--- config.mk ---
export PLATFORM = asap7
export DESIGN_NAME = sys_cmd_ctrl_flat
export DESIGN_NICKNAME = d
export VERILOG_FILES = /design/src/rtl/sys_cmd_ctrl_pkg.sv /design/src/rtl/sys_cmd_ctrl_if.sv /design/src/rtl/sys_cmd_timeout.sv /design/src/rtl/sys_cmd_ctrl.sv /design/src/flat_wrapper.sv
export SDC_FILE = /design/constraint.sdc
export NUM_CORES = 1
export LEC_CHECK = 0
export BUFFER_PORTS_ARGS = -buffer_cell BUFx3_ASAP7_75t_R
export CORE_ASPECT_RATIO = 1.5
export CORE_UTILIZATION = 43
export CORNER = BC
export DETAILED_ROUTE_END_ITERATION = 8
export GPL_ROUTABILITY_DRIVEN = 1
export PLACE_DENSITY_LB_ADDON = 0.15
export SYNTH_ARGS = -nofsm -noshare
export SYNTH_HDL_FRONTEND = slang
export SYNTH_SLANG_ARGS = --single-unit
--- constraint.sdc ---
# times in ps, capacitances in fF
create_clock -name clk -period 529 [get_ports clk]
set_input_delay 52.9 -clock clk [delete_from_list [all_inputs] [get_ports clk]]
set_output_delay 52.9 -clock clk [all_outputs]
set_load 1 [all_outputs]
--- src/rtl/sys_cmd_ctrl_pkg.sv ---
// sys_ctrl_pkg: shared definitions for the command sequencer.
//  - Command opcodes (first byte of a frame)
//  - Sequencer state encoding
//  - Register-file addresses used for ALU operands
//  - Helper that identifies the operand-collection states (the states the
//    optional idle timeout watches)
package sys_ctrl_pkg;

  localparam logic [7:0] CMD_WR      = 8'hAA;  // {addr, data}
  localparam logic [7:0] CMD_RD      = 8'hBB;  // {addr}
  localparam logic [7:0] CMD_ALU_OP  = 8'hCC;  // {A, B, fun}
  localparam logic [7:0] CMD_ALU_NOP = 8'hDD;  // {fun}

  localparam int unsigned REG0_ADDR = 0;
  localparam int unsigned REG1_ADDR = 1;

  typedef enum logic [3:0] {
    ST_IDLE,
    ST_WR_ADDR,
    ST_WR_DATA,
    ST_RD_ADDR,
    ST_RD_WAIT,
    ST_OP_A,
    ST_OP_B,
    ST_ALU_FUN,
    ST_ALU_WAIT,
    ST_TX_LO,
    ST_TX_HI
  } state_e;

  // States that are waiting on host bytes to complete a command.
  function automatic logic is_collect_state(state_e s);
    return (s == ST_WR_ADDR) || (s == ST_WR_DATA) || (s == ST_RD_ADDR) ||
           (s == ST_OP_A)    || (s == ST_OP_B)    || (s == ST_ALU_FUN);
  endfunction

endpackage

--- src/rtl/sys_cmd_ctrl_if.sv ---
// sys_cmd_ctrl_if: bundle of the sequencer's datapath-facing signals.
//  RX       : rx_data, rx_valid
//  Reg file : rf_addr, rf_wr_en, rf_wr_data, rf_rd_en, rf_rd_data, rf_rd_valid
//  ALU      : alu_en, alu_fun, alu_out, alu_out_valid, alu_clk_en
//  TX FIFO  : tx_data, tx_wr_en, tx_full
//  Status   : cmd_err
// Modports: master = the sequencer, slave = the surrounding datapath.
interface sys_cmd_ctrl_if #(
  parameter int unsigned DATA_W = 8,
  parameter int unsigned ADDR_W = 4
) ();
  logic [DATA_W-1:0]   rx_data;
  logic                rx_valid;
  logic [ADDR_W-1:0]   rf_addr;
  logic                rf_wr_en;
  logic [DATA_W-1:0]   rf_wr_data;
  logic                rf_rd_en;
  logic [DATA_W-1:0]   rf_rd_data;
  logic                rf_rd_valid;
  logic                alu_en;
  logic [3:0]          alu_fun;
  logic [2*DATA_W-1:0] alu_out;
  logic                alu_out_valid;
  logic                alu_clk_en;
  logic [DATA_W-1:0]   tx_data;
  logic                tx_wr_en;
  logic                tx_full;
  logic                cmd_err;

  modport master (
    input  rx_data, rx_valid, rf_rd_data, rf_rd_valid, alu_out, alu_out_valid, tx_full,
    output rf_addr, rf_wr_en, rf_wr_data, rf_rd_en, alu_en, alu_fun, alu_clk_en,
           tx_data, tx_wr_en, cmd_err
  );

  modport slave (
    output rx_data, rx_valid, rf_rd_data, rf_rd_valid, alu_out, alu_out_valid, tx_full,
    input  rf_addr, rf_wr_en, rf_wr_data, rf_rd_en, alu_en, alu_fun, alu_clk_en,
           tx_data, tx_wr_en, cmd_err
  );
endinterface

--- src/rtl/sys_cmd_timeout.sv ---
// sys_cmd_timeout: idle counter for partially received commands.
//  clk, rst  : clock, synchronous active-high reset
//  count_en  : sequencer is in an operand-collection state
//  clear     : a byte arrived this cycle (restarts the idle count)
//  expired   : counter reached TIMEOUT_CYC-1 with no byte; abort the command
module sys_cmd_timeout #(
  parameter int unsigned TIMEOUT_CYC = 4096
) (
  input  logic clk,
  input  logic rst,
  input  logic count_en,
  input  logic clear,
  output logic expired
);
  localparam int unsigned CW = (TIMEOUT_CYC > 2) ? $clog2(TIMEOUT_CYC) : 1;

  logic [CW-1:0] count_q;

  assign expired = count_en && !clear && (count_q == CW'(TIMEOUT_CYC - 1));

  always_ff @(posedge clk) begin
    if (rst || clear || !count_en || expired) begin
      count_q <= '0;
    end else begin
      count_q <= count_q + 1'b1;
    end
  end
endmodule

--- src/rtl/sys_cmd_ctrl.sv ---
// sys_cmd_ctrl: command sequencer between the UART RX path and the datapath.
// Decodes framed commands from validated RX bytes:
//   0xAA addr data  -> register write
//   0xBB addr       -> register read, data returned as one TX byte
//   0xCC A B fun    -> A->r0, B->r1, ALU op, 16-bit result returned lo then hi
//   0xDD fun        -> ALU op on current r0/r1, result returned lo then hi
// Unknown first bytes pulse cmd_err.
// Ports:
//   clk, rst : clock, synchronous active-high reset
//   bus      : sys_cmd_ctrl_if.master (RX, reg file, ALU, TX FIFO, cmd_err)
// Build option: define CMD_TIMEOUT_EN to abort a partial command after
// TIMEOUT_CYC idle cycles (cmd_err pulse, return to IDLE).
module sys_cmd_ctrl
  import sys_ctrl_pkg::*;
#(
  parameter int unsigned DATA_W      = 8,
  parameter int unsigned ADDR_W      = 4,
  parameter int unsigned TIMEOUT_CYC = 4096
) (
  input  logic          clk,
  input  logic          rst,
  sys_cmd_ctrl_if.master bus
);

  state_e            state;
  logic [ADDR_W-1:0] rf_addr;
  logic              rf_wr_en;
  logic [DATA_W-1:0] rf_wr_data;
  logic              rf_rd_en;
  logic              alu_en;
  logic [3:0]        alu_fun;
  logic              alu_clk_en;
  logic [DATA_W-1:0] tx_data;
  logic [DATA_W-1:0] result_hi;
  logic              is_read;
  logic              cmd_err;
  logic              timeout_hit;

`ifdef CMD_TIMEOUT_EN
  sys_cmd_timeout #(
    .TIMEOUT_CYC (TIMEOUT_CYC)
  ) u_timeout (
    .clk      (clk),
    .rst      (rst),
    .count_en (is_collect_state(state)),
    .clear    (bus.rx_valid),
    .expired  (timeout_hit)
  );
`else
  logic unused_cfg;
  assign unused_cfg  = (TIMEOUT_CYC != 0);
  assign timeout_hit = 1'b0;
`endif

  assign bus.rf_addr    = rf_addr;
  assign bus.rf_wr_en   = rf_wr_en;
  assign bus.rf_wr_data = rf_wr_data;
  assign bus.rf_rd_en   = rf_rd_en;
  assign bus.alu_en     = alu_en;
  assign bus.alu_fun    = alu_fun;
  assign bus.alu_clk_en = alu_clk_en;
  assign bus.tx_data    = tx_data;
  assign bus.cmd_err    = cmd_err;

  // tx_data is staged a cycle ahead; the push is qualified by the live
  // tx_full so a byte is never offered to a full FIFO.
  assign bus.tx_wr_en = ((state == ST_TX_LO) || (state == ST_TX_HI)) && !bus.tx_full;

  always_ff @(posedge clk) begin
    if (rst) begin
      state      <= ST_IDLE;
      rf_addr    <= '0;
      rf_wr_en   <= 1'b0;
      rf_wr_data <= '0;
      rf_rd_en   <= 1'b0;
      alu_en     <= 1'b0;
      alu_fun    <= '0;
      alu_clk_en <= 1'b0;
      tx_data    <= '0;
      result_hi  <= '0;
      is_read    <= 1'b0;
      cmd_err    <= 1'b0;
    end else begin
      rf_wr_en <= 1'b0;
      rf_rd_en <= 1'b0;
      cmd_err  <= 1'b0;

      if (timeout_hit) begin
        state      <= ST_IDLE;
        cmd_err    <= 1'b1;
        alu_clk_en <= 1'b0;
      end else begin
        case (state)
          ST_IDLE: begin
            if (bus.rx_valid) begin
              case (bus.rx_data[7:0])
                CMD_WR:      state <= ST_WR_ADDR;
                CMD_RD:      state <= ST_RD_ADDR;
                CMD_ALU_OP:  state <= ST_OP_A;
                CMD_ALU_NOP: begin
                  state      <= ST_ALU_FUN;
                  alu_clk_en <= 1'b1;
                end
                default:     cmd_err <= 1'b1;
              endcase
            end
          end

          ST_WR_ADDR: begin
            if (bus.rx_valid) begin
              rf_addr <= bus.rx_data[ADDR_W-1:0];
              state   <= ST_WR_DATA;
            end
          end

          ST_WR_DATA: begin
            if (bus.rx_valid) begin
              rf_wr_data <= bus.rx_data;
              rf_wr_en   <= 1'b1;
              state      <= ST_IDLE;
            end
          end

          ST_RD_ADDR: begin
            if (bus.rx_valid) begin
              rf_addr  <= bus.rx_data[ADDR_W-1:0];
              rf_rd_en <= 1'b1;
              state    <= ST_RD_WAIT;
            end
          end

          ST_RD_WAIT: begin
            if (bus.rf_rd_valid) begin
              tx_data <= bus.rf_rd_data;
              is_read <= 1'b1;
              state   <= ST_TX_LO;
            end
          end

          ST_OP_A: begin
            if (bus.rx_valid) begin
              rf_addr    <= ADDR_W'(REG0_ADDR);
              rf_wr_data <= bus.rx_data;
              rf_wr_en   <= 1'b1;
              state      <= ST_OP_B;
            end
          end

          ST_OP_B: begin
            if (bus.rx_valid) begin
              rf_addr    <= ADDR_W'(REG1_ADDR);
              rf_wr_data <= bus.rx_data;
              rf_wr_en   <= 1'b1;
              alu_clk_en <= 1'b1;
              state      <= ST_ALU_FUN;
            end
          end

          ST_ALU_FUN: begin
            if (bus.rx_valid) begin
              alu_fun <= bus.rx_data[3:0];
              alu_en  <= 1'b1;
              state   <= ST_ALU_WAIT;
            end
          end

          ST_ALU_WAIT: begin
            if (bus.alu_out_valid) begin
              alu_en     <= 1'b0;
              alu_clk_en <= 1'b0;
              tx_data    <= bus.alu_out[DATA_W-1:0];
              result_hi  <= bus.alu_out[2*DATA_W-1:DATA_W];
              is_read    <= 1'b0;
              state      <= ST_TX_LO;
            end
          end

          ST_TX_LO: begin
            if (!bus.tx_full) begin
              if (is_read) begin
                state <= ST_IDLE;
              end else begin
                tx_data <= result_hi;
                state   <= ST_TX_HI;
              end
            end
          end

          ST_TX_HI: begin
            if (!bus.tx_full) begin
              state <= ST_IDLE;
            end
          end

          default: state <= ST_IDLE;
        endcase
      end
    end
  end

endmodule
--- src/flat_wrapper.sv ---
// flat-port wrapper written by rule: the top's interface ports become plain ports
module sys_cmd_ctrl_flat import sys_ctrl_pkg::*;
#(
  parameter int unsigned DATA_W      = 8,
  parameter int unsigned ADDR_W      = 4,
  parameter int unsigned TIMEOUT_CYC = 4096
)
  (clk, rst, bus_rx_data, bus_rx_valid, bus_rf_rd_data, bus_rf_rd_valid, bus_alu_out, bus_alu_out_valid, bus_tx_full, bus_rf_addr, bus_rf_wr_en, bus_rf_wr_data, bus_rf_rd_en, bus_alu_en, bus_alu_fun, bus_alu_clk_en, bus_tx_data, bus_tx_wr_en, bus_cmd_err);
  sys_cmd_ctrl_if #(.DATA_W(DATA_W), .ADDR_W(ADDR_W)) bus_i ();
  input  logic clk;
  input  logic rst;
  input wire logic [$bits(bus_i.rx_data)-1:0] bus_rx_data;
  input wire logic [$bits(bus_i.rx_valid)-1:0] bus_rx_valid;
  input wire logic [$bits(bus_i.rf_rd_data)-1:0] bus_rf_rd_data;
  input wire logic [$bits(bus_i.rf_rd_valid)-1:0] bus_rf_rd_valid;
  input wire logic [$bits(bus_i.alu_out)-1:0] bus_alu_out;
  input wire logic [$bits(bus_i.alu_out_valid)-1:0] bus_alu_out_valid;
  input wire logic [$bits(bus_i.tx_full)-1:0] bus_tx_full;
  output wire logic [$bits(bus_i.rf_addr)-1:0] bus_rf_addr;
  output wire logic [$bits(bus_i.rf_wr_en)-1:0] bus_rf_wr_en;
  output wire logic [$bits(bus_i.rf_wr_data)-1:0] bus_rf_wr_data;
  output wire logic [$bits(bus_i.rf_rd_en)-1:0] bus_rf_rd_en;
  output wire logic [$bits(bus_i.alu_en)-1:0] bus_alu_en;
  output wire logic [$bits(bus_i.alu_fun)-1:0] bus_alu_fun;
  output wire logic [$bits(bus_i.alu_clk_en)-1:0] bus_alu_clk_en;
  output wire logic [$bits(bus_i.tx_data)-1:0] bus_tx_data;
  output wire logic [$bits(bus_i.tx_wr_en)-1:0] bus_tx_wr_en;
  output wire logic [$bits(bus_i.cmd_err)-1:0] bus_cmd_err;
  assign bus_i.rx_data = bus_rx_data;
  assign bus_i.rx_valid = bus_rx_valid;
  assign bus_i.rf_rd_data = bus_rf_rd_data;
  assign bus_i.rf_rd_valid = bus_rf_rd_valid;
  assign bus_i.alu_out = bus_alu_out;
  assign bus_i.alu_out_valid = bus_alu_out_valid;
  assign bus_i.tx_full = bus_tx_full;
  assign bus_rf_addr = bus_i.rf_addr;
  assign bus_rf_wr_en = bus_i.rf_wr_en;
  assign bus_rf_wr_data = bus_i.rf_wr_data;
  assign bus_rf_rd_en = bus_i.rf_rd_en;
  assign bus_alu_en = bus_i.alu_en;
  assign bus_alu_fun = bus_i.alu_fun;
  assign bus_alu_clk_en = bus_i.alu_clk_en;
  assign bus_tx_data = bus_i.tx_data;
  assign bus_tx_wr_en = bus_i.tx_wr_en;
  assign bus_cmd_err = bus_i.cmd_err;
  sys_cmd_ctrl #(.DATA_W(DATA_W), .ADDR_W(ADDR_W), .TIMEOUT_CYC(TIMEOUT_CYC)) u_core (.clk(clk), .rst(rst), .bus(bus_i));
endmodule
==> results.cfg, run 1 <==
[placed_design]
io_buf_count = 67
post-place-cells = 404
gp_congestion = 0.5224
dp.final_hpwl_um = 481.2
dp_slack_ps = 222.8
post_dp_cell_area_um2 = 39.58

[route]
dr.first_iter.drc_count = 32
wl_um = 638
route.detailed.vias_per_inst = 5.956
vias = 2454
wl_per_cell_um = 1.549
drtAntennaViolNets = 0
dr.pass1.iters = 3
route.detailed.drc = 0

[logic_synthesis]
synth_area_leaders = DFFHQNx1, OA211x2, NAND2x1
synth_area_um2 = 33.43
yosysUniqueCellTypes = 27
number_of_synthesized_register_bits = 42
syn_inst = 281
synth_top_area_share_pct = 36.63
yosys_warnings = 1
ys_seq_area_share_pct = 36.63
synth_area_per_cell_um2 = 0.1190
synth_async_sr_flop_share_pct = 0
postSynthNetCount = 319
synth_largest_area_cell = DFFHQNx1
ys_flop_type = DFFHQNx1

[timing]
timing.clock.skew_ps = 5.749
fin_setup_tns_ps = 0
slew_violations = 0
final_min_period_over_clock_period_pct = 57.41
setup_viol_count_final = 0
hold_viol_final = 0
timing_worst_slew_pin_value_ps = 183.0
period_needed_ps = 303.7
post-route-worst-setup-slack_ps = 225.3
achievable-frequency_mhz = 3293
slew_headroom_pct = 42.82
grt_setup_unrepaired = false

[clock_network]
tritoncts_clock_tree = done
count_of_clock_tree_sinks = 42
cts.clk_slew.worst_paths_ps = 34
cts_hold_buffers = 0
cts_root_buf = BUFx2
cts_post_setup_buffers_inserted = 0
cts_buffer_depth = 2
worst_skew_pair.late_latency_ps = 45
post_cts_resized = 0
cts-htree-levels = 2
number_of_buffers_added_by_the_clock_tree_synthesis_step = 5

[power]
p_leak_nw = 25.70
power-per-cell-area_mw_per_mm2 = 12440
worst_ir_drop_vdd_mv = 2.999

[setup_path]
critical_path.startpoint_type = register
timing.setup.critical_path_class = reg2reg
timing.critical_path.required_ps = 571
timing.critical_path.fanout_max = 32
worstSetupEndpointType = register
signal_arrival_time_at_the_worst_endpoint_ps = 346
rrSetupSlack_ps = 225

[finish]
post_route_cells_drive_above_1_share_pct = 41.32
layout_utilization_pct = 53.98
design_area_um2 = 40.52
most_common_cell_after_layout_fill_and_taps_aside = BUFx3
fillerInstances = 430
antenna_diode_count = 0
final_nets = 371
final_cell_mix = BUFx3, INVx1, NAND2x1, DFFHQNx1, OA211x2
final-instance-count-excl-fill = 412
synthToLayoutAreaGrowth_pct = 21.19

[flow_run]
drv.max_cap_violation_count = 0

[run_status]
run_status = finished, final reports clean

[floorplan]
design.portCount = 68
chipWidth_um = 9.199
row_count = 39
starting_density_of_the_core_pct = 44.54
die_h_um = 12.80
coreArea_um2 = 75.06
die_area_um2 = 117.7

[global_route]
global_route.usage.total_pct = 6.786
total_grt_overflow = 0
maximum_number_of_pins_on_one_net_before_global_route_repair = 39
grt_first_pass_wirelength_um = 1046
first_global_vias = 2341

[hold_path]
worstHoldPathType = in2reg
## through the flow
step	hold WS, ps	total power, W
final	17.90	0.0005041
after detailed placement	45.86	0.0004407
after floorplan	44.38	0.0004096
after global placement	45.89	0.0004398
after global routing	16.27	0.0005240
after CTS	16.54	0.0005066
## cell usage after synthesis (2+ instances only)
cell type and instances:
AND5x1 4, NAND2x1 45, OA211x2 41, AO21x1 9, AO32x1 2, OR3x1 6
AND3x1 5, INVx4 2, DFFHQNx1 42, OAI21x1 2, INVx1 52, AOI211x1 2
AOI21x1 2, AND2x4 2, AND4x1 7, OA21x2 13, NOR2x1 11, BUFx6f 5
BUFx2 16, XOR2x2 2, OR4x1 5
## worst max-delay path: stages, from the launching register on
cell	delay, ps
DFFHQNx1	115
INVx1	54
OR4x1	78
OA211x2	50
## final timing paths
path / start / to / cells past startpoint
worst max-delay path: u_core.state[0] / u_core.bus.alu_clk_en / 3
worst min-delay path: rst / u_core.state[1] / 2
worst max register to register: u_core.state[0] / u_core.bus.alu_clk_en / 3
worst min register to register: u_core.bus.alu_en / u_core.bus.alu_en / 2
## flip-flops by register name (all words and copies together), names as in the netlist
register	count
u_core.bus.alu_en	1
u_core.bus.tx_data	8
u_core.is_read	1
u_core.state	4
u_core.bus.alu_clk_en	1
u_core.bus.cmd_err	1
u_core.bus.alu_fun	4
u_core.result_hi	8
u_core.bus.rf_addr	4
u_core.bus.rf_wr_data	8
u_core.bus.rf_rd_en	1
u_core.bus.rf_wr_en	1
## kinds of logic (layout without fill, tap and decap cells)
logic type	count (synthesis)	after routing	share of synthesized area (%)
AND/OR/NAND/NOR	88	88	24.51
XOR/XNOR	3	3	1.439
buffers and inverters	76	129	13.26
flip-flops	42	42	36.63
AO/OA/AOI/OAI	72	72	24.16
## power breakdown
part           internal (W)  total (W)  switching [W]  leakage, nW
registers          0.000163   0.000203      0.0000402         6.90
clock network     0.0000193  0.0000684      0.0000490        0.513
logic              0.000128   0.000232       0.000104         18.3
total              0.000310   0.000504       0.000194         25.7
## per-layer routing
layer  up-vias  wire length [um]  track usage (%)
M1        1040                 -                -
M2        1262               251            14.15
M3         111               304            13.41
M4          41                47            2.703
M5           0                34            2.988
M6           0                 0                0
M7           -                 0                0
## layout make-up
class	instances	area [um^2]	area share, %
Multi-Input combinational cell	163	16.75	41.35
Sequential cell	42	12.25	30.23
Timing Repair Buffer	67	5.861	14.47
Inverter	54	2.449	6.045
Tap cell	78	2.274	5.614
Clock inverter	3	0.5686	1.403
Clock buffer	5	0.3645	0.8996
No activity file was read; power rests on OpenSTA's default activity.
==> run 2, diff against run 1 <==
==> constraint.sdc (replaced) <==
# times in ps, capacitances in fF
create_clock -name clk -period 264 [get_ports clk]
set_input_delay 26.4 -clock clk [delete_from_list [all_inputs] [get_ports clk]]
set_output_delay 26.4 -clock clk [all_outputs]
set_load 1 [all_outputs]
==> results.cfg, run 2 (synthesis results as in run 1) <==
[finish]
fillerInstances = 421
final_nets = 387
synthToLayoutAreaGrowth_pct = 25.16
largest_registers = u_core.bus.rf_wr_data (8), u_core.bus.tx_data (8), u_core.result_hi (8)
multi_input_area_um2 = 16.75
layout_utilization_pct = 55.75
most_common_cell_after_layout_fill_and_taps_aside = BUFx3
post_route_cells_drive_above_1_share_pct = 44.00
final_cell_mix = BUFx3, INVx1, NAND2x1, DFFHQNx1, OA211x2
area_used_by_sequential_logic_in_the_layout_um2 = 12.25
antenna_diode_count = 0

[route]
dr.pass1.iters = 2
route.detailed.drc = 0
wl_per_cell_um = 1.526
dr.first_iter.drc_count = 43
vias = 2536
wl_um = 653
route.detailed.vias_per_inst = 5.925
drtAntennaViolNets = 0

[flow_run]
drv.max_cap_violation_count = 0

[clock_network]
post_cts_resized = 0
cts_buffer_depth = 2
cts-htree-levels = 2
cts_root_buf = BUFx2
tritoncts_clock_tree = done
number_of_buffers_added_by_the_clock_tree_synthesis_step = 5
count_of_clock_tree_sinks = 42
worst_skew_pair.late_latency_ps = 40
cts.clk_slew.worst_paths_ps = 29

[timing]
timing_worst_slew_pin_value_ps = 108.3
slew_headroom_pct = 66.15
final_min_period_over_clock_period_pct = 85.45
grt_setup_unrepaired = false
hold_viol_final = 0
slew_violations = 0
achievable-frequency_mhz = 4433
fin_setup_tns_ps = 0
period_needed_ps = 225.6
setup_viol_count_final = 0
post-route-worst-setup-slack_ps = 38.41
timing.clock.skew_ps = 2.793
final.hold.worst_slack_ps = 3.587

[global_route]
global_route.usage.total_pct = 6.952
first_global_vias = 2411
total_grt_overflow = 0
grt_first_pass_wirelength_um = 1056
maximum_number_of_pins_on_one_net_before_global_route_repair = 26

[placed_design]
gp_congestion = 0.5248
io_buf_count = 67
dp.final_hpwl_um = 503.9
dp_slack_ps = 37.83

[setup_path]
timing.critical_path.required_ps = 297
signal_arrival_time_at_the_worst_endpoint_ps = 259
critical_path.startpoint_type = register
timing.critical_path.fanout_max = 16
timing.setup.critical_path_class = reg2reg
worstSetupEndpointType = register

[power]
p_leak_nw = 27.20
power_w = 0.001054
power-per-cell-area_mw_per_mm2 = 25190
worst_ir_drop_vdd_mv = 6.584

[floorplan]
die_area_um2 = 117.7
design.portCount = 68
die_h_um = 12.80
starting_density_of_the_core_pct = 44.54
chipWidth_um = 9.199
row_count = 39
coreArea_um2 = 75.06

[run_status]
run_status = finished, final reports clean

[hold_path]
worstHoldPathType = in2reg
-- run 2: cell types whose count changed in the layout (fill, tap and decap cells not counted), sizes merged --
| cell | previous run | this run |
|---|---|---|
| INV | 56 | 55 |
| BUF | 72 | 90 |
| CKINVDC | 1 | 0 |
-- run 2: path summary, 6_finish.rpt --
kind	to	startpoint	slack (ps)	cells after the start
worst max-delay path	u_core.bus.tx_data[2]	u_core.state[1]	38	4
worst min-delay path	u_core.bus.rf_wr_data[5]	bus_rx_data[5]	4	2
worst max register to register	u_core.bus.tx_data[2]	u_core.state[1]	38	4
worst min register to register	u_core.bus.alu_en	u_core.bus.alu_en	48	2
-- run 2: per-stage QoR --
| step | instance area, um^2 | std cells |
|---|---|---|
| CTS | 41.19 | 419 |
| finish | 41.84 | 428 |
| global placement | 40.17 | 410 |
| floorplan | 33.43 | 281 |
| detailed placement | 40.17 | 410 |
| global route | 41.84 | 428 |
-- run 2: power by group --
| part | internal (W) | switching, W |
|---|---|---|
| registers | 0.000327 | 0.0000514 |
| clock network | 0.0000831 | 0.0000841 |
| logic | 0.000265 | 0.000244 |
| total | 0.000675 | 0.000379 |
-- run 2: per-layer routing --
metal / wire length, um / global-route usage [%] / part of all wire [%]
M4: 58 / 3.455 / 8.9
M7: 0 / 0 / 0
M6: 0 / 0 / 0
M3: 308 / 13.83 / 47
M2: 249 / 13.66 / 38
M5: 37 / 3.166 / 5.7
-- run 2: timing repair --
action,4_1_cts,5_1_grt
setup buffers,0,0
endpoints found under the hold margin,3,9
hold buffers,1,9
setup endpoints to repair,0,0
-- run 2: critical path, cell delays in order (launching register included) --
cell and delay (ps):
DFFHQNx1 74, BUFx3 29, OA211x2 31, OAI21x1 46, OA211x2 34
-- run 2: final cells by class --
cell class | instances | share of cell area, %
repair buffers | 83 | 17.14
multi-input cells | 163 | 40.03
flip-flops and latches | 42 | 29.27
inverters | 54 | 5.854
clock inverters | 1 | 0.1742
well taps | 78 | 5.436
clock buffers | 7 | 2.091
==> run 3, diff against run 2 <==
--- a/config.mk
+++ b/config.mk
@@ -6,8 +6,10 @@
 export NUM_CORES = 1
 export LEC_CHECK = 0
 export BUFFER_PORTS_ARGS = -buffer_cell BUFx3_ASAP7_75t_R
+export CELL_PAD_IN_SITES_DETAIL_PLACEMENT = 1
+export CELL_PAD_IN_SITES_GLOBAL_PLACEMENT = 2
 export CORE_ASPECT_RATIO = 1.5
-export CORE_UTILIZATION = 43
+export CORE_UTILIZATION = 30
 export CORNER = BC
 export DETAILED_ROUTE_END_ITERATION = 8
 export GPL_ROUTABILITY_DRIVEN = 1
==> results.cfg, run 3 (synthesis results as in run 1) <==
[floorplan]
design.portCount = 68
row_count = 47
coreArea_um2 = 109.0
die_area_um2 = 158.5
chipWidth_um = 10.62
starting_density_of_the_core_pct = 30.68
die_h_um = 14.93

[clock_network]
cts.clk_slew.worst_paths_ps = 23
number_of_buffers_added_by_the_clock_tree_synthesis_step = 5
cts_buffer_depth = 2
count_of_clock_tree_sinks = 42
tritoncts_clock_tree = done
worst_skew_pair.late_latency_ps = 43
cts-htree-levels = 2
post_cts_resized = 0
cts_root_buf = BUFx4

[timing]
achievable-frequency_mhz = 4484
hold_viol_final = 0
timing_worst_slew_pin_value_ps = 119.7
fin_setup_tns_ps = 0
grt_setup_unrepaired = false
slew_headroom_pct = 62.60
period_needed_ps = 223.0
final_min_period_over_clock_period_pct = 84.47
timing.clock.skew_ps = 2.045
setup_viol_count_final = 0
slew_violations = 0

[finish]
layout_utilization_pct = 39.15
final_nets = 388
antenna_diode_count = 0
synthToLayoutAreaGrowth_pct = 27.61
fillerInstances = 739
largest_registers = u_core.bus.rf_wr_data (8), u_core.bus.tx_data (8), u_core.result_hi (8)
most_common_cell_after_layout_fill_and_taps_aside = BUFx3
post_route_cells_drive_above_1_share_pct = 44.16
final_cell_mix = BUFx3, INVx1, NAND2x1, DFFHQNx1, OA211x2

[route]
wl_um = 756
drtAntennaViolNets = 0
route.detailed.drc = 0
dr.first_iter.drc_count = 30
wl_per_cell_um = 1.699
vias = 2576
dr.pass1.iters = 3
route.detailed.vias_per_inst = 5.789

[setup_path]
worstSetupEndpointType = register
timing.critical_path.fanout_max = 9
rr_worst_depth = 7
critical_path.reg2reg.endpoint = u_core.state[0]
reg_to_reg_critical_path_startpoint = u_core.state[1]
timing.critical_path.required_ps = 301
signal_arrival_time_at_the_worst_endpoint_ps = 260
critical_path.startpoint_type = register
timing.setup.critical_path_class = reg2reg
rrSetupSlack_ps = 41

[global_route]
global_route.usage.total_pct = 5.952
global_route.peak_usage_layer = M3
grt_use_m4_pct = 2.300
first_global_vias = 2630
total_grt_overflow = 0
grt_first_pass_wirelength_um = 1208
gr-usage-m2_pct = 11.39
maximum_number_of_pins_on_one_net_before_global_route_repair = 29
grtUsagem3_pct = 12.72

[placed_design]
io_buf_count = 67
dp.final_hpwl_um = 575.5
gp_congestion = 0.4971

[hold_path]
number_of_stages_on_the_worst_hold_path = 2
holdPathEnd = u_core.bus.rf_wr_data[3]
worstHoldPathType = in2reg
min-delay-start = bus_rx_data[3]

[flow_run]
drv.max_cap_violation_count = 0

[power]
power_w = 0.001104
p_leak_nw = 27.49
power-per-cell-area_mw_per_mm2 = 25870
worst_ir_drop_vdd_mv = 5.178

[run_status]
run_status = finished, final reports clean
run 3: worst max path at each step:
stage	start	end	slack, ps
after global placement	u_core.state[1]	u_core.state[0]	37
after floorplan	u_core.state[0]	u_core.bus.tx_data[2]	71
after detailed placement	u_core.state[1]	u_core.state[0]	38
after global routing	u_core.state[2]	u_core.bus.rf_wr_data[7]	34
after CTS	u_core.state[1]	bus_tx_wr_en	41
final	u_core.state[1]	u_core.state[0]	41
run 3: layer usage:
metal,share of wire [%],wire (um)
M2,39,295
M5,4.2,32
M3,50,378
M4,6.5,49
M6,0,0
M7,0,0
run 3: where the power goes:
part / switching (W) / internal [W] / leakage, nW
registers: 0.0000432 / 0.000327 / 6.90
clock network: 0.0000895 / 0.000124 / 1.15
logic: 0.000257 / 0.000262 / 19.5
total: 0.000390 / 0.000713 / 27.5
run 3: what timing repair did:
action,CTS,global route
setup buffers,0,0
hold buffers,8,3
endpoints found under the setup margin,0,0
endpoints found under the hold margin,10,3
run 3: layout make-up:
| type | count | area (um^2) | share of cell area, % |
|---|---|---|---|
| multi-input combinational | 163 | 16.75 | 39.27 |
| clock buffer | 7 | 1.181 | 2.768 |
| timing repair buffer | 84 | 7.188 | 16.85 |
| tap | 94 | 2.741 | 6.425 |
| inverter | 54 | 2.449 | 5.742 |
| clock inverter | 1 | 0.1021 | 0.2392 |
| sequential | 42 | 12.25 | 28.71 |
run 3: worst max-delay path, cell delays in order, from the launching register on:
cell and delay (ps):
DFFHQNx1 64, BUFx3 28, XOR2x2 23, AND4x1 14, INVx1 6, AND4x1 35
AND5x1 33, AO21x1 13
run 3: stage by stage:
stage               cell area, um^2  cells  hold WS [ps]  worst slack, ps
floorplan                     33.43    281         37.48            70.61
global placement              40.58    426         40.26            37.24
CTS                           42.44    442        0.1759            40.87
detailed placement            40.58    426         40.07            38.06
finish                        42.66    445         1.606            40.99
global route                  42.66    445        0.7268            34.00
